**src/rtl/usbeps_tx_burst_player.sv**
```systemverilog
// TX burst player: waits for each descriptor's timestamp, streams its words from TX RAM, skips late bursts.
// Output valid 1 cycle after entering PLAY; a 2-entry skid absorbs RAM latency so ready can stall freely.
module usbeps_tx_burst_player #(
  parameter int DATA_BITS         = 3,
  parameter int TX_TIMESTAMP_BITS = 49,
  parameter int TX_RAM_ADDR_WIDTH = 17,
  parameter int TX_SAMPLES_WIDTH  = 16,
  parameter int RAM_CHECK_BIT     = 8
) (
  input  logic                                                              clk,
  input  logic                                                              rst_n,
  input  logic [TX_TIMESTAMP_BITS+TX_SAMPLES_WIDTH+TX_RAM_ADDR_WIDTH-DATA_BITS-1:0] s_descr_data,
  input  logic                                                              s_descr_valid,
  output logic                                                              s_descr_ready,
  output logic                                                              s_descr_busy,
  output logic                                                              mem_rd_en,
  output logic [TX_RAM_ADDR_WIDTH-DATA_BITS-1:0]                            mem_rd_addr,
  input  logic [(8<<DATA_BITS)-1:0]                                         mem_rd_data,
  output logic                                                              m_axis_tx_valid,
  input  logic                                                              m_axis_tx_ready,
  output logic [(8<<DATA_BITS)-1:0]                                         m_axis_tx_data,
  output logic                                                              m_axis_tx_last,
  input  logic [TX_TIMESTAMP_BITS-2:0]                                      fe_time,
  output logic [TX_RAM_ADDR_WIDTH-RAM_CHECK_BIT:0]                          out_rd_addr,
  output logic [TX_TIMESTAMP_BITS-1:0]                                      out_rd_time,
  output logic [15:0]                                                       stat_late,
  output logic [15:0]                                                       stat_underrun
);
  localparam int AW  = TX_RAM_ADDR_WIDTH - DATA_BITS;
  localparam int PW  = AW + 1;
  localparam int DW  = 8 << DATA_BITS;
  localparam int TS  = TX_TIMESTAMP_BITS;
  localparam int DSW = TS + TX_SAMPLES_WIDTH + AW;

  typedef enum logic [1:0] {IDLE, CHECK, WAIT, PLAY} state_t;

  state_t          state, state_nxt;
  logic            rdy_en;
  logic            nots_q;
  logic [TS-2:0]   ts_q;
  logic [AW-1:0]   wm1_q;
  logic [PW-1:0]   rd_ptr, ret_ptr;
  logic [AW:0]     iss_cnt, ret_cnt;
  logic            rd_vld_q;
  logic [DW-1:0]   skid_mem [2];
  logic            skid_wr, skid_rd;
  logic [1:0]      skid_cnt;

  logic            accept, late, issue, pop, push, spop, last_word;
  logic [TS-1:0]   diff;
  logic [PW-1:0]   out_cnt;
  logic [AW:0]     burst_len;
  logic            descr_unused;

  // Sample count travels with the descriptor but has no role in playback.
  assign descr_unused = ^s_descr_data[AW +: TX_SAMPLES_WIDTH];

  assign s_descr_ready = rdy_en && (state == IDLE);
  assign s_descr_busy  = (state != IDLE) || s_descr_valid;
  assign accept        = s_descr_valid && s_descr_ready;

  assign diff      = {1'b0, fe_time} - {1'b0, ts_q};
  assign late      = (state == CHECK) && !nots_q && (diff != '0) && !diff[TS-1];
  assign burst_len = {1'b0, wm1_q} + 1'b1;
  assign out_cnt   = rd_ptr - ret_ptr;

  // Skid head first; an empty skid forwards the RAM return directly.
  assign m_axis_tx_valid = (state == PLAY) && ((skid_cnt != 2'd0) || rd_vld_q);
  assign m_axis_tx_data  = (skid_cnt != 2'd0) ? skid_mem[skid_rd] : mem_rd_data;
  assign last_word       = (ret_cnt == {1'b0, wm1_q});
  assign m_axis_tx_last  = m_axis_tx_valid && last_word;
  assign pop             = m_axis_tx_valid && m_axis_tx_ready;

  // Counting this cycle's retire keeps full rate while capping in-flight words at 2.
  assign issue = (state == PLAY) && (iss_cnt != burst_len) &&
                 ((out_cnt - PW'(pop)) < PW'(2));
  assign mem_rd_en   = issue;
  assign mem_rd_addr = rd_ptr[AW-1:0];

  assign spop = pop && (skid_cnt != 2'd0);
  assign push = rd_vld_q && !((skid_cnt == 2'd0) && pop);

  always_comb begin
    state_nxt = state;
    case (state)
      IDLE:  if (accept) state_nxt = CHECK;
      CHECK: begin
        if (nots_q || diff == '0) state_nxt = PLAY;
        else if (diff[TS-1])      state_nxt = WAIT;
        else                      state_nxt = IDLE;
      end
      WAIT:  if (fe_time == ts_q) state_nxt = PLAY;
      PLAY:  if (pop && last_word) state_nxt = IDLE;
      default: state_nxt = IDLE;
    endcase
  end

  always_ff @(posedge clk or negedge rst_n) begin
    if (!rst_n) begin
      state         <= IDLE;
      rdy_en        <= 1'b0;
      nots_q        <= 1'b0;
      ts_q          <= '0;
      wm1_q         <= '0;
      rd_ptr        <= '0;
      ret_ptr       <= '0;
      iss_cnt       <= '0;
      ret_cnt       <= '0;
      rd_vld_q      <= 1'b0;
      skid_wr       <= 1'b0;
      skid_rd       <= 1'b0;
      skid_cnt      <= 2'd0;
      stat_late     <= '0;
      stat_underrun <= '0;
      out_rd_addr   <= '0;
      out_rd_time   <= '0;
    end else begin
      state       <= state_nxt;
      rdy_en      <= 1'b1;
      rd_vld_q    <= issue;
      out_rd_addr <= ret_ptr[PW-1:RAM_CHECK_BIT-DATA_BITS];
      out_rd_time <= {1'b0, fe_time};
      if (accept) begin
        nots_q  <= s_descr_data[DSW-1];
        ts_q    <= s_descr_data[DSW-2 -: TS-1];
        wm1_q   <= s_descr_data[AW-1:0];
        iss_cnt <= '0;
        ret_cnt <= '0;
      end else begin
        if (issue) iss_cnt <= iss_cnt + 1'b1;
        if (pop)   ret_cnt <= ret_cnt + 1'b1;
      end
      // A late burst is retired wholesale so the deframer sees its space freed.
      if (late) begin
        rd_ptr    <= rd_ptr + burst_len;
        ret_ptr   <= ret_ptr + burst_len;
        stat_late <= stat_late + 1'b1;
      end else begin
        if (issue) rd_ptr  <= rd_ptr + 1'b1;
        if (pop)   ret_ptr <= ret_ptr + 1'b1;
      end
      if (push) skid_wr <= ~skid_wr;
      if (spop) skid_rd <= ~skid_rd;
      skid_cnt <= skid_cnt + 2'(push) - 2'(spop);
      if ((state == PLAY) && m_axis_tx_ready && !m_axis_tx_valid && (stat_underrun != 16'hFFFF))
        stat_underrun <= stat_underrun + 1'b1;
    end
  end

  always_ff @(posedge clk) begin
    if (push) skid_mem[skid_wr] <= mem_rd_data;
  end

endmodule

```
**config.mk**
```make
export PLATFORM = ihp-sg13g2
export DESIGN_NAME = usbeps_tx_burst_player
export DESIGN_NICKNAME = d
export VERILOG_FILES = /design/src/rtl/usbeps_tx_burst_player.sv
export SDC_FILE = /design/constraint.sdc
export NUM_CORES = 1
export LEC_CHECK = 0
export BUFFER_PORTS_ARGS = -buffer_cell sg13g2_buf_2
export CAP_MARGIN = 25
export CORE_ASPECT_RATIO = 1.2
export CORE_MARGIN = 25
export CORE_UTILIZATION = 30
export CTS_BUF_LIST = sg13g2_buf_8 sg13g2_buf_16
export CTS_CLUSTER_DIAMETER = 60
export DETAILED_ROUTE_END_ITERATION = 7
export PLACE_DENSITY = 0.53
export SYNTH_ARGS = -nofsm -noshare
export SYNTH_HDL_FRONTEND = slang
export SYNTH_SLANG_ARGS = --single-unit
export TNS_END_PERCENT = 5
```
**constraint.sdc**
```tcl
create_clock -name clk -period 3.65 [get_ports clk]
set_clock_uncertainty 0.15 [all_clocks]
set_input_delay 0.1825 -clock clk [delete_from_list [all_inputs] [get_ports clk]]
set_output_delay 0.1825 -clock clk [all_outputs]
set_load 0.1 [all_outputs]
```
Word-level counts from Yosys, hierarchy flattened

Memory sizes are Yosys's and may differ from the RTL's.
Index checks and enable logic that the tools add are counted.

$add $sub $neg: 14
$mul: 0
Div/mod/pow operators: 0
Order comparisons: 1
Equal/unequal tests: 10
Shifts and indexed selects: 0
Muxes and demuxes: 17
Bitwise gates (word level): 2
Reduce and logical (&&, ||, !) cells: 35

Operator list:

| operator              | number |
|---|---|
| $mux 15               | 8 |
| $mux 64               | 1 |
| $add 15x1->15 const B | 4 |
| $logic_not 49->1      | 1 |
| $reduce_bool 49->1    | 1 |
| $sub 48x48->49        | 1 |
| $eq 48x48->1          | 1 |
| $add 16x1->16 const B | 2 |
| $add 15x15->15        | 2 |
| $logic_and 1x1->1     | 17 |
| $ne 16x16->1 const B  | 1 |
| $add 14x1->15 const B | 1 |
| $eq 15x14->1          | 1 |
| $lt 15x2->1 const B   | 1 |
| $ne 15x15->1          | 1 |
| $sub 15x1->15         | 1 |
| $sub 15x15->15        | 1 |
| $reduce_bool 2->1     | 6 |
| $mux 2                | 5 |
| $pmux 2 s4            | 1 |
| $eq 2x2->1 const B    | 2 |
| $logic_not 1->1       | 4 |
| $logic_not 2->1       | 2 |
| $ne 2x2->1 const B    | 2 |
| 8 further kinds       | 12 |

Register bits: 221
Latch bits: 0
Bits in writable memories: 128
ROM bits: 0
Output and inout port bits: 174
Memories kept: 1

Memories:

| name     | words | width | rd ports | clocked after memory_dff | write ports | line | text |
|---|---|---|---|---|---|---|---|
| skid_mem | 2     | 64    | 1        | 0                        | 1           | 45   | `logic [DW-1:0] skid_mem [2];` |

Logic depth before layout (Yosys ltp)

Gate-level depths: netlist of the first run.

Depth after elaboration: 9
Mapped depth: 31
Depth with buffers taken out: 21

Least setup slack after synthesis of the first run

Ideal clock, no wire load.

Path type: input port to flip-flop
From: input port fe_time[21]
To: register ret_ptr[13]
Setup time: 0.119 ns
Arrival time: 3.517 ns
Path slack: -0.136 ns
Stages on the path: 28
Buffers on the path: 7
Path through: buf_2 -> xnor2_1 -> and4_1 -> buf_2 -> a221oi_1 -> buf_2 -> a221oi_1 -> nand3b_1 -> nor2_1 -> or4_1 -> or4_1 -> or4_1 -> or4_1 -> nor3_2 -> buf_8 -> nor4_2 -> a221oi_1 -> buf_4 -> a21o_2 -> a221oi_1 -> or3_1 -> buf_4 -> a221oi_1 -> buf_4 -> or2_1 -> nand4_1 -> or4_1 -> nand3_1

Word-level cells in the longest chain between the ends: 5

Ends and longest elaborated chain:

| what                                         | line | text |
|---|---|---|
| start, declared                              | 23   | `input logic [TX_TIMESTAMP_BITS-2:0] fe_time,` |
| $sub 48x48->49 (*)                           | 62   | `assign diff = {1'b0, fe_time} - {1'b0, ts_q};` |
| $reduce_bool 49->1                           | 63   | `assign late = (state == CHECK) && !nots_q && (diff != '0) && !diff[TS-1];` |
| $logic_and 1x1->1                            | 63   |  |
| $logic_and 1x1->1 (*)                        | 63   |  |
| $mux 15 or $reduce_bool 2->1 (tied branches) | --   |  |
| end signal, assigned                         | 136  | `ret_ptr <= ret_ptr + burst_len;` |
| end signal, assigned                         | 140  | `if (pop) ret_ptr <= ret_ptr + 1'b1;` |
| end, declared                                | 42   | `logic [PW-1:0] rd_ptr, ret_ptr;` |

Mark *: on every way between the ends. The rest lies on a longest branch, timed or not.
A chain may end at the register's enable or synchronous reset.

Worst setup path in the final report of the first run

From: register ts_q[3]
To: register ret_ptr[13]

Word-level cells in the longest chain between the ends: 5

Ends and longest elaborated chain:

| what                                         | line | text |
|---|---|---|
| start, declared                              | 40   | `logic [TS-2:0] ts_q;` |
| start signal, assigned                       | 125  | `ts_q <= s_descr_data[DSW-2 -: TS-1];` |
| $sub 48x48->49 (*)                           | 62   |  |
| $reduce_bool 49->1                           | 63   |  |
| $logic_and 1x1->1                            | 63   |  |
| $logic_and 1x1->1 (*)                        | 63   |  |
| $mux 15 or $reduce_bool 2->1 (tied branches) | --   |  |

Marks and branches as above.

==> run metrics, run 1 <==
commonest non-fill, non-tap cell in the layout=buf_1; final critical-path required period=4.12 ns; nets=4048; Die Footprint=175000 um2; Synth cell types=39; worst path required time=3.73 ns; Clock Tree Root=buf_16; r2r setup slk=-0.47 ns; maximum vdd drop=between 0.006 and 0.007 V; CP max FO=6; Min-Delay Path Class=flop to flop; # IOs=369; H-Tree Depth=4; die height=roughly 450 um; Starting Density=30.2%; Final Core Density=41.4%; Post-DP HPWL=87.3 mm; failing checks=max-fanout violations, negative setup slack; Setup crit start kind=flop; PortBufs=351; Core Area=134000 um2; FF+latch count, synth=approximately 350; period utilization=113%; maxcap violations=0; crit path kind=flop to flop; total number of yosys warnings=1; pin count of the biggest net entering global routing=17; first-pass GRT wire length=159 mm; maximum clock insertion buffer count=3; status=complete, but fails checks; Initial DRC Count=1161; FP Rows=around 110; vias in the first global route=22.2k; Area Growth Syn to Fin=36.9%; Max Slew Vio Count=0; Slew HR=78.2%; crit path capture type=flop; final setup violation count=23; CTS tree=done; Worst-Margin Slew=between 0.5 and 0.6 ns; number of tapcells=0; Syn Inst Count=about 2.7k; initial antenna violation count=1; routability cong.=0.550; LEAKAGE=~5300 nW; Fin. Hold Viols=0; Clock Latency Late Sink=0.35 ns; Via density=5.61; Sink Count=between 300 and 400; DR pass1 iterations=6; PD cells=335 nW/um2; share of cells above drive strength 1=between 15 and 20%; cts bufs inserted=74; pre-CTS WS=-0.760 ns; Final ANT Viol Nets=0; synthesized area=40600 um2; # diodes=0; pins over their fanout limit=1; post-route setup TNS=-4.91 ns; worst path arrival time=4.20 ns; via count=21.8k; Syn Area/Cell=between 15 and 20 um2; wirelength, routed=107 mm; commonest non-fill, non-tap cells in the layout=685 x buf_1, 415 x buf_2, 346 x dfrbpq_1; Die W=about 390 um; Total GRT Usage=under 10%; Hold Slack=0.0958 ns; Final WS setup=-0.465 ns; Max Fclk=around 0.24 GHz; unrepaired setup endpoints after global routing=true; wire length on Metal2=just under 60 mm; WL Metal3=45.1 mm; prevailing post-synth register cell=dfrbpq_1; WL per Instance=27.4 um; Metal4 wire len=3.83 mm; Seq/Total Area, Yosys=42.1%; Clock transition at path regs=0.02 ns; total congestion overflow=0; drc violations=0
## power by group
group          total (mW)  internal, mW  switching, mW
Sequential           6.46          6.03          0.429
Clock                5.24          3.74           1.50
Combinational        6.96          2.72           4.23
## flip-flops by register name, indices dropped and copies added, names as in the netlist, 16 cells and up
| signal | count |
|---|---|
| out_rd_time | 48 |
| skid_mem | 128 |
| stat_late | 16 |
| stat_underrun | 16 |
| ts_q | 48 |
## logic make-up (layout without fill, tap and decap cells)
logic type	after synthesis	after routing	share of synthesized area, %
AND/OR/NAND/NOR	1020	1020	22.3
AO/OA/AOI/OAI	505	505	12.5
buffers and inverters	401	1498	7.53
flip-flops	349	349	42.1
XOR/XNOR	195	195	6.97
multiplexers	191	191	8.53
other	2	130	0.0357
## metal layers
metal,vias to the layer above,GRT usage (%),part of all wire (%)
Metal5,-,0,0.022
Metal4,4,0.176,3.6
Metal3,449,12.2,42
Metal2,9810,19.8,54
Metal1,11600,-,-
## worst max-delay path: stages, from the launching register on
cell	delay, ns
dfrbpq_1	0.18
xnor2_1	0.09
and3_1	0.18
buf_2	0.12
nand2_1	0.06
a221oi_1	0.27
nand2_1	0.13
buf_1	0.10
nand3_1	0.10
nand4_1	0.18
or4_1	0.23
or4_1	0.24
or4_1	0.20
buf_4	0.09
o21ai_1	0.10
buf_2	0.11
nand2_1	0.05
a221oi_1	0.18
buf_2	0.13
a21o_2	0.12
a221oi_1	0.09
or4_1	0.20
a221oi_1	0.15
buf_2	0.14
or2_1	0.09
nand4_1	0.11
or4_1	0.18
nand3_1	0.05
## Yosys cell counts, drive strengths merged (81+ instances only)
cell | number | share of area [%]
nor2 | 187 | 3.4
a21oi | 183 | 4.1
nand2 | 236 | 4.2
mux2 | 191 | 8.5
xor2 | 81 | 2.9
dfrbpq | 349 | 42
inv | 81 | 1.1
buf | 320 | 6.4
o21ai | 207 | 4.6
nand2b | 99 | 2.2
nor2b | 136 | 3.0
xnor2 | 114 | 4.1
## layout make-up
| type | instances | area, um2 |
|---|---|---|
| Fill cell | 8367 | 78600 |
| Multi-Input combinational cell | 1911 | 20600 |
| Sequential cell | 349 | 17100 |
| Timing Repair Buffer | 1306 | 12200 |
| Clock buffer | 97 | 4250 |
| Tie cell | 130 | 943 |
| Inverter | 81 | 445 |
| Clock inverter | 14 | 116 |
## stage by stage
step / std cells / power, mW / cell area (um2)
after floorplan: 2791 / 10.9 / 41600
after detailed placement: 3579 / 13.3 / 47900
after global routing: 3888 / 19.6 / 55600
after global placement: 3579 / 13.2 / 47900
after CTS: 3870 / 18.7 / 55300
final: 3888 / 18.7 / 55600
## what timing repair did
action	CTS	global route
resized for setup	21	20
hold endpoints to repair	243	5
pin swaps	25	30
hold buffers	178	5
setup endpoints to repair	44	46
setup buffers	2	13
## final timing paths
check / startpoint / endpoint / cells after the start
max in group asynchronous: rst_n / stat_underrun[8] / 6
worst min register to register: ret_ptr[7] / out_rd_addr[2] / 0
worst max register to register: ts_q[3] / ret_ptr[13] / 27
worst min-delay path: ret_ptr[7] / out_rd_addr[2] / 0
worst max-delay path: ts_q[3] / ret_ptr[13] / 27
min in group asynchronous: rst_n / ret_cnt[6] / 2
Power figures use the tool's default switching activity.
==> inputs of run 2 (changes only) <==
--- a/config.mk
+++ b/config.mk
@@ -14,6 +14,7 @@
 export CTS_CLUSTER_DIAMETER = 60
 export DETAILED_ROUTE_END_ITERATION = 7
 export PLACE_DENSITY = 0.53
+export SKIP_CTS_REPAIR_TIMING = 1
 export SYNTH_ARGS = -nofsm -noshare
 export SYNTH_HDL_FRONTEND = slang
 export SYNTH_SLANG_ARGS = --single-unit
==> run 2 against run 1 <==
  * The flow still finishes with violations (max-fanout violations, negative setup slack)
  * Clock power about the same
  * Clock-buffer cell count unchanged
  * Setup slack better by 0.0051 ns
  * Maximum frequency up 0.12%
  * Non-clock buffer count decreased by 4
  * Sequential share of layout area about the same
  * Global-route usage fell by 0.15 points
  * First-iteration DRC count is 2.2% lower
  * Via count fell by 0.14%
  * Power about the same
  * Die area did not move
  * Critical path depth unchanged
  * Largest power group unchanged
==> run metrics, run 2 (same netlist as run 1, synthesis figures left out) <==
status=complete, but fails checks; failing checks=max-fanout violations, negative setup slack; Sink Count=349; WHS Endpoint=out_rd_addr[2]; Biggest register=skid_mem; Slew HR=78.4%; drc violations=0; FILL cells=8372; via count=21.8k; H-Tree Depth=4; Starting Density=30.2%; placed cells=3579; WL per Instance=27.4 um; Worst-Margin Slew=about 0.54 ns; commonest non-fill, non-tap cell in the layout=buf_1; worst path required time=roughly 3.7 ns; hold wc startpoint=ret_ptr[7]; pins over their fanout limit=1; CP max FO=6; LEAKAGE=5280 nW; Core Area=134000 um2; Setup crit start kind=flop; FP Rows=106; post-route cell area=between 50000 and 60000 um2; nets=~4k; Via density=5.61; first-pass GRT wire length=154 mm; Cell Area, Placed=47900 um2; Top Registers=skid_mem: 128 flops, out_rd_time: 48 flops, ts_q: 48 flops; Final WS setup=-0.460 ns; Critical path buffers and inverters=6; r2r setup slk=-0.46 ns; crit path capture type=flop; share of cells above drive strength 1=15.1%; pin count of the biggest net entering global routing=17; initial antenna violation count=1; # diodes=0; Max Fclk=0.243 GHz; DR pass1 iterations=6; wirelength, routed=between 100 and 150 mm; R2R depth=27; vias in the first global route=21.3k; die height=453 um; FF-to-FF Start=ts_q[1]; # IOs=369; unrepaired setup endpoints after global routing=true; Clock Tree Root=buf_16; Final ANT Viol Nets=0; final critical-path required period=4.11 ns; max FFs per register=128; final setup violation count=22; Clock Latency Late Sink=0.35 ns; maxcap violations=0; cell mode on critical path=a221oi_1; Fin. Hold Viols=0; cts bufs inserted=74; maximum clock insertion buffer count=3; number of tapcells=0; crit path kind=flop to flop; CTS tree=done; Initial DRC Count=approximately 1.1k; Post-Layout Cell Count=3884; Total GRT Usage=7.69%; pre-CTS WS=-0.760 ns; Die W=386 um; Clock transition at path regs=0.02 ns; maximum vdd drop=approximately 0.0065 V; PortBufs=351; Crit path largest cell delay=0.25 ns; Post-DP HPWL=87.3 mm; commonest non-fill, non-tap cells in the layout=683 x buf_1, 416 x buf_2, 346 x dfrbpq_1; routability cong.=0.550; Hold Path Cell Cnt=0; PD cells=336 nW/um2; RR Endpoint=ret_ptr[13]; Max Slew Vio Count=0; worst path arrival time=about 4.2 ns; Die Footprint=175000 um2; Worst path top cell family by delay=simple AND/OR/NAND/NOR gates; Area Growth Syn to Fin=36.8%; period utilization=113%; Min-Delay Path Class=flop to flop; slowest CP cell=nand4_1; total congestion overflow=0
[run 2: changes by cell type in the layout (fill, tap and decap cells not counted), moves of 2 or more]
| cell | change |
|---|---|
| buf_4 | -3 |
| buf_1 | -2 |
| nand2_1 | +2 |
| nand2_2 | -2 |
| nor2_1 | -2 |
| nor2_2 | +2 |
[run 2: how the worst max path moves through the flow]
stage | slack [ns] | depth (start not counted) | startpoint | end
2_1_floorplan | -0.007 | 29 | fe_time[21] | ret_ptr[13]
3_3_place_gp | -0.79 | 28 | fe_time[1] | rd_ptr[12]
3_5_place_dp | -0.76 | 27 | fe_time[1] | ret_ptr[13]
4_1_cts | -0.76 | 27 | ts_q[1] | rd_ptr[14]
5_1_grt | -0.75 | 26 | ts_q[31] | ret_ptr[13]
6_report | -0.46 | 27 | ts_q[1] | ret_ptr[13]
[run 2: final cells by class]
type / instances / area [um2] / area share [%]
Sequential cell: 349 / 17100 / 30.8
Clock inverter: 14 / 116 / 0.209
Clock buffer: 97 / 4250 / 7.65
Multi-Input combinational cell: 1911 / 20600 / 37.1
Inverter: 81 / 443 / 0.797
Timing Repair Buffer: 1302 / 12100 / 21.8
Tie cell: 130 / 943 / 1.70
[run 2: per-stage QoR]
stage	total power, mW	hold slack (ns)	setup TNS [ns]	utilization (%)
4_1_cts	18.5	-0.282	-14.12	38.9
3_3_place_gp	13.2	0.0916	-15.83	35.7
2_1_floorplan	10.9	0.0411	-0.00730	-
3_5_place_dp	13.3	0.0920	-14.77	35.7
5_1_grt	19.6	0.00190	-14.97	41.4
6_report	18.6	0.0957	-4.75	41.4
[run 2: per-layer routing]
layer   wire length (um)  global-route usage (%)
Metal4              3500                   0.222
Metal3             44900                    12.0
Metal2             58000                    19.2
Metal5                66                       0
[run 2: power breakdown]
group	total (mW)	switching, mW	internal [mW]
clock	5.24	1.50	3.74
sequential	6.46	0.430	6.03
combinational	6.95	4.23	2.71
